**config.mk**
```make
export PLATFORM = ihp-sg13g2
export DESIGN_NAME = fifo_wr_arbiter
export DESIGN_NICKNAME = d
export VERILOG_FILES = /design/src/rtl/fifo_arb_pkg.sv /design/src/rtl/rr_priority_pick.sv /design/src/rtl/fifo_wr_arbiter.sv
export SDC_FILE = /design/constraint.sdc
export NUM_CORES = 1
export LEC_CHECK = 0
export BUFFER_PORTS_ARGS = -buffer_cell sg13g2_buf_2
export CAP_MARGIN = 10
export CORE_AREA = 20 20 96 99
export DETAILED_ROUTE_END_ITERATION = 10
export DIE_AREA = 0 0 116 119
export PLACE_DENSITY = 0.68
export REMOVE_ABC_BUFFERS = 1
export SLEW_MARGIN = 20
export SYNTH_ARGS = -nofsm -noshare
export SYNTH_HDL_FRONTEND = slang
export SYNTH_SLANG_ARGS = --single-unit
export TNS_END_PERCENT = 50
```
**constraint.sdc**
```tcl
create_clock -name clk -period 1.75 [get_ports clk]
set_clock_uncertainty 0.2 [all_clocks]
set_input_delay 0 -clock clk [delete_from_list [all_inputs] [get_ports clk]]
set_output_delay 0 -clock clk [all_outputs]
set_load 0.02 [all_outputs]
```
**src/rtl/fifo_arb_pkg.sv**
```systemverilog
// rtl/fifo_arb_pkg.sv - shared defaults and FSM state type for the FIFO write arbiter
package fifo_arb_pkg;

  localparam int NUM_REQ   = 4;
  localparam int DATA_W    = 8;
  localparam int MAX_BURST = 4;

  typedef enum logic [0:0] {
    ARB_IDLE  = 1'b0,
    ARB_BURST = 1'b1
  } arb_state_e;

endpackage

```
**src/rtl/rr_priority_pick.sv**
```systemverilog
// rtl/rr_priority_pick.sv - combinational round-robin search: first set req at or after rr_ptr
module rr_priority_pick
  import fifo_arb_pkg::*;
#(
  parameter int N  = NUM_REQ,
  parameter int PW = $clog2(N)
) (
  input  logic [N-1:0]  req,
  input  logic [PW-1:0] rr_ptr,
  output logic          valid,
  output logic [PW-1:0] index
);

  logic [PW-1:0] w_cand;

  // Scan offsets high to low so the smallest offset from rr_ptr wins.
  always_comb begin
    valid  = 1'b0;
    index  = '0;
    w_cand = '0;
    for (int off = N - 1; off >= 0; off--) begin
      w_cand = PW'((int'(rr_ptr) + off) % N);
      if (req[w_cand]) begin
        valid = 1'b1;
        index = w_cand;
      end
    end
  end

endmodule

```
**src/rtl/fifo_wr_arbiter.sv**
```systemverilog
// rtl/fifo_wr_arbiter.sv - round-robin FIFO write arbiter with bounded locked bursts
module fifo_wr_arbiter
  import fifo_arb_pkg::*;
#(
  parameter int NUM_REQ   = fifo_arb_pkg::NUM_REQ,
  parameter int DATA_W    = fifo_arb_pkg::DATA_W,
  parameter int MAX_BURST = fifo_arb_pkg::MAX_BURST
) (
  input  logic                      clk,
  input  logic                      rst,
  input  logic [NUM_REQ-1:0]        req,
  input  logic [NUM_REQ-1:0]        req_lock,
  input  logic [NUM_REQ*DATA_W-1:0] req_data,
  input  logic                      fifo_full,
  output logic [NUM_REQ-1:0]        gnt,
  output logic                      fifo_wr_en,
  output logic [DATA_W-1:0]         fifo_data_in
);

  localparam int PW = $clog2(NUM_REQ);
  localparam int BW = $clog2(MAX_BURST + 1);

  arb_state_e    r_state;
  logic [PW-1:0] r_rr_ptr;
  logic [PW-1:0] r_owner;
  logic [BW-1:0] r_beat_cnt;

  arb_state_e    w_state_nx;
  logic [PW-1:0] w_rr_ptr_nx;
  logic [PW-1:0] w_owner_nx;
  logic [BW-1:0] w_beat_nx;
  logic [BW-1:0] w_beat_inc;
  logic [NUM_REQ-1:0] w_gnt;
  logic          w_pick_valid;
  logic [PW-1:0] w_pick_idx;

  function automatic logic [PW-1:0] ptr_inc(input logic [PW-1:0] p);
    return (p == PW'(NUM_REQ - 1)) ? '0 : p + PW'(1);
  endfunction

  rr_priority_pick #(
    .N  (NUM_REQ),
    .PW (PW)
  ) u_pick (
    .req    (req),
    .rr_ptr (r_rr_ptr),
    .valid  (w_pick_valid),
    .index  (w_pick_idx)
  );

  assign w_beat_inc = r_beat_cnt + BW'(1);

  always_comb begin
    w_state_nx  = r_state;
    w_rr_ptr_nx = r_rr_ptr;
    w_owner_nx  = r_owner;
    w_beat_nx   = r_beat_cnt;
    w_gnt       = '0;
    if (rst) begin
      w_state_nx  = ARB_IDLE;
      w_rr_ptr_nx = '0;
      w_owner_nx  = '0;
      w_beat_nx   = '0;
    end else if (!fifo_full) begin
      case (r_state)
        ARB_IDLE: begin
          if (w_pick_valid) begin
            w_gnt[w_pick_idx] = 1'b1;
            w_rr_ptr_nx       = ptr_inc(w_pick_idx);
            if (req_lock[w_pick_idx] && (MAX_BURST > 1)) begin
              w_state_nx = ARB_BURST;
              w_owner_nx = w_pick_idx;
              w_beat_nx  = BW'(1);
            end
          end
        end
        ARB_BURST: begin
          // A dropped req or lock ends the burst on a dead cycle with no grant.
          if (req[r_owner] && req_lock[r_owner]) begin
            w_gnt[r_owner] = 1'b1;
            w_beat_nx      = w_beat_inc;
            if (w_beat_inc == BW'(MAX_BURST)) begin
              w_state_nx  = ARB_IDLE;
              w_rr_ptr_nx = ptr_inc(r_owner);
              w_beat_nx   = '0;
            end
          end else begin
            w_state_nx  = ARB_IDLE;
            w_rr_ptr_nx = ptr_inc(r_owner);
            w_beat_nx   = '0;
          end
        end
        default: w_state_nx = ARB_IDLE;
      endcase
    end
  end

  always_ff @(posedge clk) begin
    r_state    <= w_state_nx;
    r_rr_ptr   <= w_rr_ptr_nx;
    r_owner    <= w_owner_nx;
    r_beat_cnt <= w_beat_nx;
  end

  always_comb begin
    fifo_data_in = '0;
    for (int i = 0; i < NUM_REQ; i++) begin
      if (w_gnt[i]) fifo_data_in = req_data[i*DATA_W +: DATA_W];
    end
  end

  assign gnt        = w_gnt;
  assign fifo_wr_en = |w_gnt;

endmodule

```
[Word-level counts from Yosys, hierarchy flattened]
Cells that the tools add are included.
Word-level totals
  register bits after elaboration: 8
  bits of input ports: 43
  output and inout bits: 13
  logic and storage cells: 84
Cells by class
  add/subtract/negate cells: 6
  magnitude comparators: 8
  equal/unequal tests: 6
  mux-type cells: 51
  bitwise operators: 2
  reductions and logical operators: 7
Operators with widths (count)
  8-bit two-way mux: 4
  2-bit by 3-bit less-than comparator with 1-bit output, second input constant: 6
  2-bit two-way mux: 9
  1-bit two-way mux: 17
  4-bit two-way mux: 4
  1-bit binary-select mux with 2-bit select: 7
  3-bit two-way mux: 4
  4-bit case mux with 2 select lines: 1
  2-bit by 1-bit adder with 2-bit output, second input constant: 3
  3-bit case mux with 2 select lines: 1
  3-bit AND reduction: 2
  2-bit adder, second input constant: 2
  1-bit demux with 2-bit select: 2
  2-bit == test, second input constant: 2
  2-bit by 1-bit greater-or-equal comparator with 1-bit output, second input constant: 2
  2-bit case mux with 2 select lines: 1
  4-bit AND reduction: 1
  4-bit OR reduction: 1
  3-bit by 1-bit adder with 3-bit output, second input constant: 1
  3-bit == test, second input constant: 1
  1-bit logical AND: 3
  3-bit by 2-bit inequality test with 1-bit output, second input constant: 1
  2-bit by 1-bit inequality test with 1-bit output, second input constant: 1
  2-bit inequality test, second input constant: 1
  other kinds (2): 3

[Depth between registers and ports, before layout]
Gate-level depths: netlist of the first run.
  word-level depth: 19
  gate-level depth with buffers: 8
  depth with buffers taken out: 6

[Modules after synthesis]
From an unflattened synthesis of the first run, not the netlist that was laid out.
Unflattened totals
  cell total of the unflattened synthesis: 124
  area, all modules: 1588.8 um^2
By module, submodules not included
  fifo_wr_arbiter: times used 1, cells each 112, area an instance 1458.1 um^2, sequential area each 391.9 um^2
  rr_priority_pick: times used 1, cells each 12, area an instance 130.6 um^2, sequential area each 0.0 um^2

[Least setup slack after synthesis of the first run]
No wires, ideal clock.
  kind: reg-to-reg
  start: register r_rr_ptr[0]
  end: register r_owner[0]
  library setup time: 0.122 ns
  arrival time: 0.978 ns
  data required time: 1.428 ns
  setup slack: 0.450 ns
  cell stages (with the launch flop): 7
  buffers on the path: 0
  clock period less this slack: 1.300 ns
  cell sequence: dfrbpq_1 > inv_2 > a221oi_1 > nor2_2 > mux2_1 > a22oi_1 > mux2_1
Between the ends
  cells in the longest elaborated chain, start to end: 10
  elaborated cells between the ends (all ways): 22
  those cells by class: 3 x add/sub; 18 x mux; 1 x reduce/logical
Ends and longest elaborated chain
  start, declared: line fifo_wr_arbiter.sv:24  | logic [PW-1:0] r_rr_ptr;
  start signal, assigned: line fifo_wr_arbiter.sv:100  | r_rr_ptr <= w_rr_ptr_nx;
  2-bit adder: line rr_priority_pick.sv:22  | w_cand = PW'((int'(rr_ptr) + off) % N);
  1-bit binary-select mux with 2-bit select: line rr_priority_pick.sv:23  | if (req[w_cand]) begin
  1-bit two-way mux (implied by the code): line rr_priority_pick.sv:23
  2-bit two-way mux (4 in a row): line rr_priority_pick.sv:23
  1-bit binary-select mux with 2-bit select: line fifo_wr_arbiter.sv:70  | if (req_lock[w_pick_idx] && (MAX_BURST > 1)) begin
  1-bit two-way mux (implied by the code): line fifo_wr_arbiter.sv:70
  4-bit AND reduction (no source line)
  end signal, assigned: line fifo_wr_arbiter.sv:101  | r_owner <= w_owner_nx;
  end, declared: line fifo_wr_arbiter.sv:25  | logic [PW-1:0] r_owner;
Several ways; a longest one is shown, not always the timed one. The select of a mux whose other input is x is not followed.
A chain may end at the register's enable or synchronous reset.

[Final worst setup path of the first run]
  start: register r_rr_ptr[0]
  end: register r_owner[1]
Same word-level chain as after synthesis.

==> results of run 1 <==
-- cell usage in the layout, fill, tap and decap left out, types with 3 or more instances in the layout --
master	synthesis	layout
or2_1	3	3
inv_1	10	10
nor2b_1	5	5
nor4_2	3	3
nand2b_1	7	7
nand3_1	24	24
buf_1	5	10
a22oi_1	11	11
buf_2	0	59
dfrbpq_1	8	8
nor2_1	10	10
dlygate4sd3_1	0	4
a21oi_1	11	11
o21ai_1	18	18
mux2_1	4	4
buf_4	2	3
tiehi	1	8
nand2_1	10	10
-- kinds of logic (layout without fill, tap and decap cells) --
logic type | after synthesis | count (layout) | synth area share [%]
simple gates | 74 | 74 | 37.28
compound gates | 46 | 46 | 24.30
buf+inv | 20 | 87 | 9.084
flops | 8 | 8 | 20.44
mux | 6 | 6 | 7.759
other cells | 1 | 8 | 0.3785
xor+xnor | 1 | 1 | 0.7570
-- sequential cells by signal (all words and copies together), names as in the netlist --
signal / flops
r_state: 1
r_beat_cnt: 3
r_owner: 2
r_rr_ptr: 2
-- per-layer routing --
layer | track usage [%] | share of wire [%]
Metal5 | 0 | 0
Metal4 | 0 | 0.76
Metal3 | 7.741 | 40
Metal2 | 14.78 | 59
-- final timing paths --
check | start | to | slack (ns) | depth (start not counted)
setup reg to reg | r_rr_ptr[0] | r_owner[1] | 0.09 | 7
setup / recovery | r_rr_ptr[0] | r_owner[1] | 0.09 | 7
hold / removal | req[2] | r_rr_ptr[1] | 0.01 | 5
hold reg to reg | r_beat_cnt[2] | r_beat_cnt[2] | 0.08 | 2
-- stage by stage --
stage,hold WS [ns],total power [mW]
after floorplan,-0.1473,0.4326
after global placement,-0.05160,0.5303
after detailed placement,-0.05469,0.5319
after CTS,0.005499,0.6417
after global routing,0.04186,0.6798
final,0.01133,0.6438
-- worst reg2reg max path, delay by kind of cell (launching register included) --
| family | cells | stage delay [ns] |
|---|---|---|
| buf+inv | 2 | 0.45 |
| compound gates | 2 | 0.30 |
| flops | 1 | 0.22 |
| simple gates | 2 | 0.19 |
| mux | 1 | 0.17 |
-- cells in the mapped netlist (all sizes together) --
master | n | area share (%)
mux2 | 4 | 3.8
or3 | 2 | 1.3
o21ai | 18 | 8.5
nand3b | 1 | 0.66
a22oi | 11 | 6.2
nor3 | 2 | 1.3
a21o | 2 | 1.3
or2 | 3 | 1.4
a221oi | 2 | 1.5
xnor2 | 1 | 0.76
nand2 | 10 | 3.8
nand3 | 24 | 11
tiehi | 1 | 0.38
mux4 | 2 | 4.0
nor4 | 3 | 3.4
dfrbpq | 8 | 20
or4 | 2 | 1.5
and4 | 1 | 0.76
a21oi | 13 | 6.7
inv | 11 | 3.2
nor2b | 6 | 3.0
and2 | 2 | 1.0
buf | 9 | 5.9
nor2 | 11 | 4.4
nand2b | 7 | 3.3
-- final cells by class --
type	count	area (um2)	area share (%)
Multi-Input combinational cell	127	1344	52.26
Timing Repair Buffer	73	673.1	26.16
Sequential cell	8	391.9	15.23
Inverter	11	61.69	2.398
Tie cell	8	58.06	2.257
Clock buffer	3	43.55	1.693
-- where the power goes --
| group | internal (mW) | switching [mW] | total, mW |
|---|---|---|---|
| logic | 0.122 | 0.135 | 0.257 |
| clock network | 0.0626 | 0.0386 | 0.101 |
| registers | 0.269 | 0.0159 | 0.285 |
-- what timing repair did --
item / in CTS / in global routing
endpoints found under the setup margin: 0 / 9
setup buffers: 0 / 2
hold buffers: 4 / 0
hold endpoints to repair: 6 / 0
resized for setup: 0 / 3
==> results.py, run 1 <==
metrics = {
    "outcome": {
        "status": "completed",
    },
    "floorplan": {
        "die_w_um": 116,
        "die_y_um": 119,
        "rows": 20,
        "pin_count": 56,
        "start_util_pct": 33.45,
        "die_area_um2": 13800,
        "tapCellCount": 0,
        "core-area_um2": 5734,
    },
    "setup_path": {
        "critPathRequiredTime_ns": 1.58,
        "arrival_ns": 1.49,
        "worstPathMaxFanout": 6,
        "endpoint_kind": "flip-flop",
        "crit_family": "buffers and inverters",
        "worstPathCellList": "inv_2 > a221oi_1 > nor2_2 > mux2_1 > dlygate4sd3_1 > nand2_1 > a21oi_1",
        "crit_buf_inv": 2,
        "critical_path_class": "flip-flop to flip-flop",
        "critPathLaunchType": "flip-flop",
        "cpPeakStageDelay_ns": 0.37,
        "cpMaxStageDelayCell": "dlygate4sd3_1",
    },
    "job": {
        "drv_cap": 0,
    },
    "synth": {
        "ys_warn_count": 1,
        "ys_types": 33,
        "synth_area_um2": 1918,
        "synth_seq_cells": 8,
        "avgSynthCellArea_um2": 12.29,
        "synthCells": 156,
        "seq_area_frac_synth_pct": 20.44,
    },
    "detailed_routing": {
        "via_count": 1327,
        "wl_metal2_mm": 3.145,
        "route.metal3.wl_mm": 2.101,
        "wl_per_cell_um": 22.99,
        "drtPass1Iterations": 4,
        "drt-total-wl_mm": 5.287,
        "ant_nets": 0,
        "dr.first_iter.drc_count": 52,
        "drc_errors": 0,
        "wl_metal4_um": 40,
        "viasPerCell": 5.770,
    },
    "global_route": {
        "first_global_vias": 1352,
        "grt_pass1_wl_mm": 8.445,
        "grt_max_degree": 9,
        "grt_antenna_before_repair": 0,
        "track_usage_pct": 5.374,
        "gr-total-overflow": 0,
    },
    "final_layout": {
        "fin_cells": 230,
        "syn2layout_area_growth_pct": 34.15,
        "post-route-cell-area_um2": 2573,
        "drive_gt1_share_pct": 31.30,
        "post-route-util_pct": 44.87,
        "fillers": 372,
        "antennaDiodeCount": 0,
        "nets": 275,
    },
    "sta": {
        "worst_slack_ns": 0.09133,
        "worstMarginPinSlew_ns": 0.2841,
        "min_period_ns": 1.659,
        "rsz0062_at_grt": "no",
        "drv_slew": 0,
        "drv_fanout": 0,
        "slew_headroom_pct": 88.67,
        "setup_tns_ns": 0,
        "hold_viol_final": 0,
        "fmax_mhz": 602.9,
        "finalCritPeriodShare_pct": 94.78,
        "finalSetupViolations": 0,
    },
    "placement": {
        "hpwl_mm": 4.504,
        "post-place-ws_ns": 0.2277,
        "place_area_um2": 2444,
        "dp_cells": 221,
        "io_buffers": 55,
        "gp_congestion": 0.5649,
    },
    "power_and_ir_drop": {
        "p_leak_nw": 208.7,
        "power_density_nw_per_um2": 250.2,
        "peakVddDrop_v": 0.002298,
    },
    "clock_network": {
        "h-tree-depth": 1,
        "path_clk_slew_ns": 0.03,
        "clock-sinks": 8,
        "clock_path_buffers": 2,
        "clk_latency_ns": 0.16,
        "cts_inserted_buffers": 3,
        "tritoncts": "built",
        "cts_root_buffer": "buf_4",
    },
    "hold_path": {
        "hp-class": "input pin to flip-flop",
    },
}
Power figures use the tool's default switching activity.
==> run 2, diff against run 1 <==
Settings changed: CORE_AREA 20 20 96 99 to 20 20 83 86, DIE_AREA 0 0 116 119 to 0 0 103 106, PLACE_DENSITY 0.68 to 0.9, RECOVER_POWER from default to 100.
==> results.py, run 2 (synthesized netlist as in run 1, its figures left out) <==
metrics = {
    "global_route": {
        "metal4_usage_pct": 0,
        "grt_max_degree": 9,
        "grt_antenna_before_repair": 0,
        "track_usage_pct": 6.965,
        "use_metal2_pct": 18.67,
        "first_global_vias": 1322,
        "gr-total-overflow": 0,
        "grt_pass1_wl_mm": 8.539,
        "use_metal3_pct": 10.43,
        "grt.busiest_layer": "Metal2",
    },
    "sta": {
        "drv_fanout": 0,
        "slew_headroom_pct": 87.67,
        "finalSetupViolations": 0,
        "hold_viol_final": 0,
        "rsz0062_at_grt": "yes",
        "drv_slew": 0,
        "finalCritPeriodShare_pct": 96.33,
        "min_period_ns": 1.686,
        "fmax_mhz": 593.2,
        "worstMarginPinSlew_ns": 0.3093,
    },
    "power_and_ir_drop": {
        "switching_share_pct": 31.90,
        "switchingPower_mw": 0.1994,
        "internal_power_mw": 0.4256,
        "combPwrFrac_pct": 42.4,
        "fin_total_pwr_mw": 0.6250,
        "power.share.clock_pct": 12.4,
        "power_density_nw_per_um2": 241.4,
        "seq_power_share_pct": 45.3,
        "peakVddDrop_v": 0.002157,
        "p_leak_nw": 85.13,
    },
    "floorplan": {
        "core-area_um2": 3774,
        "start_util_pct": 50.82,
        "die_y_um": 106,
        "die_w_um": 103,
        "tapCellCount": 0,
        "rows": 16,
        "pin_count": 56,
        "die_area_um2": 10920,
    },
    "setup_path": {
        "endpoint_kind": "output port",
        "worstPathCellList": "inv_2 > a221oi_1 > o21ai_1 > o21ai_1 > buf_1 > buf_1 > nand3_1 > nand3_1 > buf_2",
        "critical_path_class": "flip-flop to output port",
        "worstPathMaxFanout": 6,
        "cpMaxStageDelayCell": "dfrbpq_1",
        "crit_family": "compound AO/OA/AOI/OAI gates",
        "crit_buf_inv": 4,
        "arrival_ns": 1.49,
        "cpPeakStageDelay_ns": 0.23,
        "critPathRequiredTime_ns": 1.55,
        "critPathLaunchType": "flip-flop",
    },
    "placement": {
        "gp_congestion": 0.6051,
        "io_buffers": 55,
        "hpwl_mm": 4.559,
        "place_area_um2": 2428,
    },
    "final_layout": {
        "top_register": "r_beat_cnt",
        "final_cell_mix": "buf_2, buf_1, nand3_1",
        "fillers": 218,
        "reg_top3": "r_beat_cnt: 3 flops, r_owner: 2 flops, r_rr_ptr: 2 flops",
        "mostFrequentLayoutCell": "buf_2",
        "syn2layout_area_growth_pct": 35.00,
        "antennaDiodeCount": 0,
        "drive_gt1_share_pct": 27.85,
        "post-route-cell-area_um2": 2589,
        "largest_reg_flops": 3,
        "nets": 282,
    },
    "detailed_routing": {
        "via_count": 1404,
        "drc_errors": 0,
        "ant_nets": 0,
        "wl_per_cell_um": 23.76,
        "drtPass1Iterations": 4,
        "dr.first_iter.drc_count": 171,
        "viasPerCell": 5.924,
        "drt-total-wl_mm": 5.630,
    },
    "clock_network": {
        "cts_inserted_buffers": 3,
        "clock-sinks": 8,
        "path_clk_slew_ns": 0.06,
        "cts_root_buffer": "buf_2",
        "tritoncts": "built",
        "clock_path_buffers": 2,
        "h-tree-depth": 1,
        "clk_latency_ns": 0.16,
    },
    "job": {
        "drv_cap": 0,
    },
    "hold_path": {
        "hp-class": "input pin to flip-flop",
    },
    "outcome": {
        "status": "completed",
    },
}
## run 2: tightest hold or removal path, cell delays in order
cell and delay, ns:
buf_2 0.10, inv_1 0.04, o21ai_1 0.06, nor2_1 0.06
o21ai_1 0.08
## run 2: cell type report
class / instances / area (um2) / area share [%]
sequential: 8 / 391.9 / 15.14
timing repair buffer: 80 / 702.2 / 27.12
clock buffer: 3 / 27.22 / 1.051
inverter: 11 / 61.69 / 2.383
multi-input combinational: 127 / 1348 / 52.07
tie: 8 / 58.06 / 2.242
## run 2: worst paths after layout
path / startpoint / end / slack [ns] / depth (start not counted)
worst max-delay path: r_rr_ptr[0] / fifo_data_in[4] / 0.06 / 9
worst min-delay path: req[2] / r_rr_ptr[1] / 0.03 / 5
worst max register to register: r_rr_ptr[1] / r_owner[1] / 0.07 / 7
worst min register to register: r_beat_cnt[2] / r_beat_cnt[2] / 0.08 / 2
## run 2: power groups by stage
stage	Sequential, mW	Combinational, mW	Clock [mW]
after floorplan	0.287	0.146	0
after global placement	0.286	0.238	0
after detailed placement	0.287	0.242	0
after CTS	0.283	0.250	0.0779
after global routing	0.284	0.287	0.0854
final	0.283	0.265	0.0773
## run 2: what timing repair did
| action | CTS | global route |
|---|---|---|
| pin swaps | 1 | 7 |
| resized for setup | 0 | 2 |
| hold buffers | 3 | 0 |
| hold endpoints to repair | 6 | 0 |
| endpoints found under the setup margin | 1 | 8 |
| setup buffers | 3 | 9 |
## run 2: metrics by stage
stage	hold WS, ns	worst slack, ns	cells	TNS, ns	utilization (%)
after global placement	-0.03521	0.2647	219	0	64.33
after global routing	0.04886	-0.01787	237	-0.03497	68.61
after detailed placement	-0.03477	0.1795	219	0	64.33
final	0.03173	0.06426	237	0	68.61
after floorplan	-0.1473	0.3264	154	0	-
after CTS	0.02815	0.02877	228	0	66.97
## run 2: layer usage
metal / wire length, um / up-vias / part of all wire, %
Metal5: 0 / - / 0
Metal4: 244 / 0 / 4.3
Metal3: 2616 / 54 / 46
Metal2: 2768 / 626 / 49
Metal1: - / 724 / -
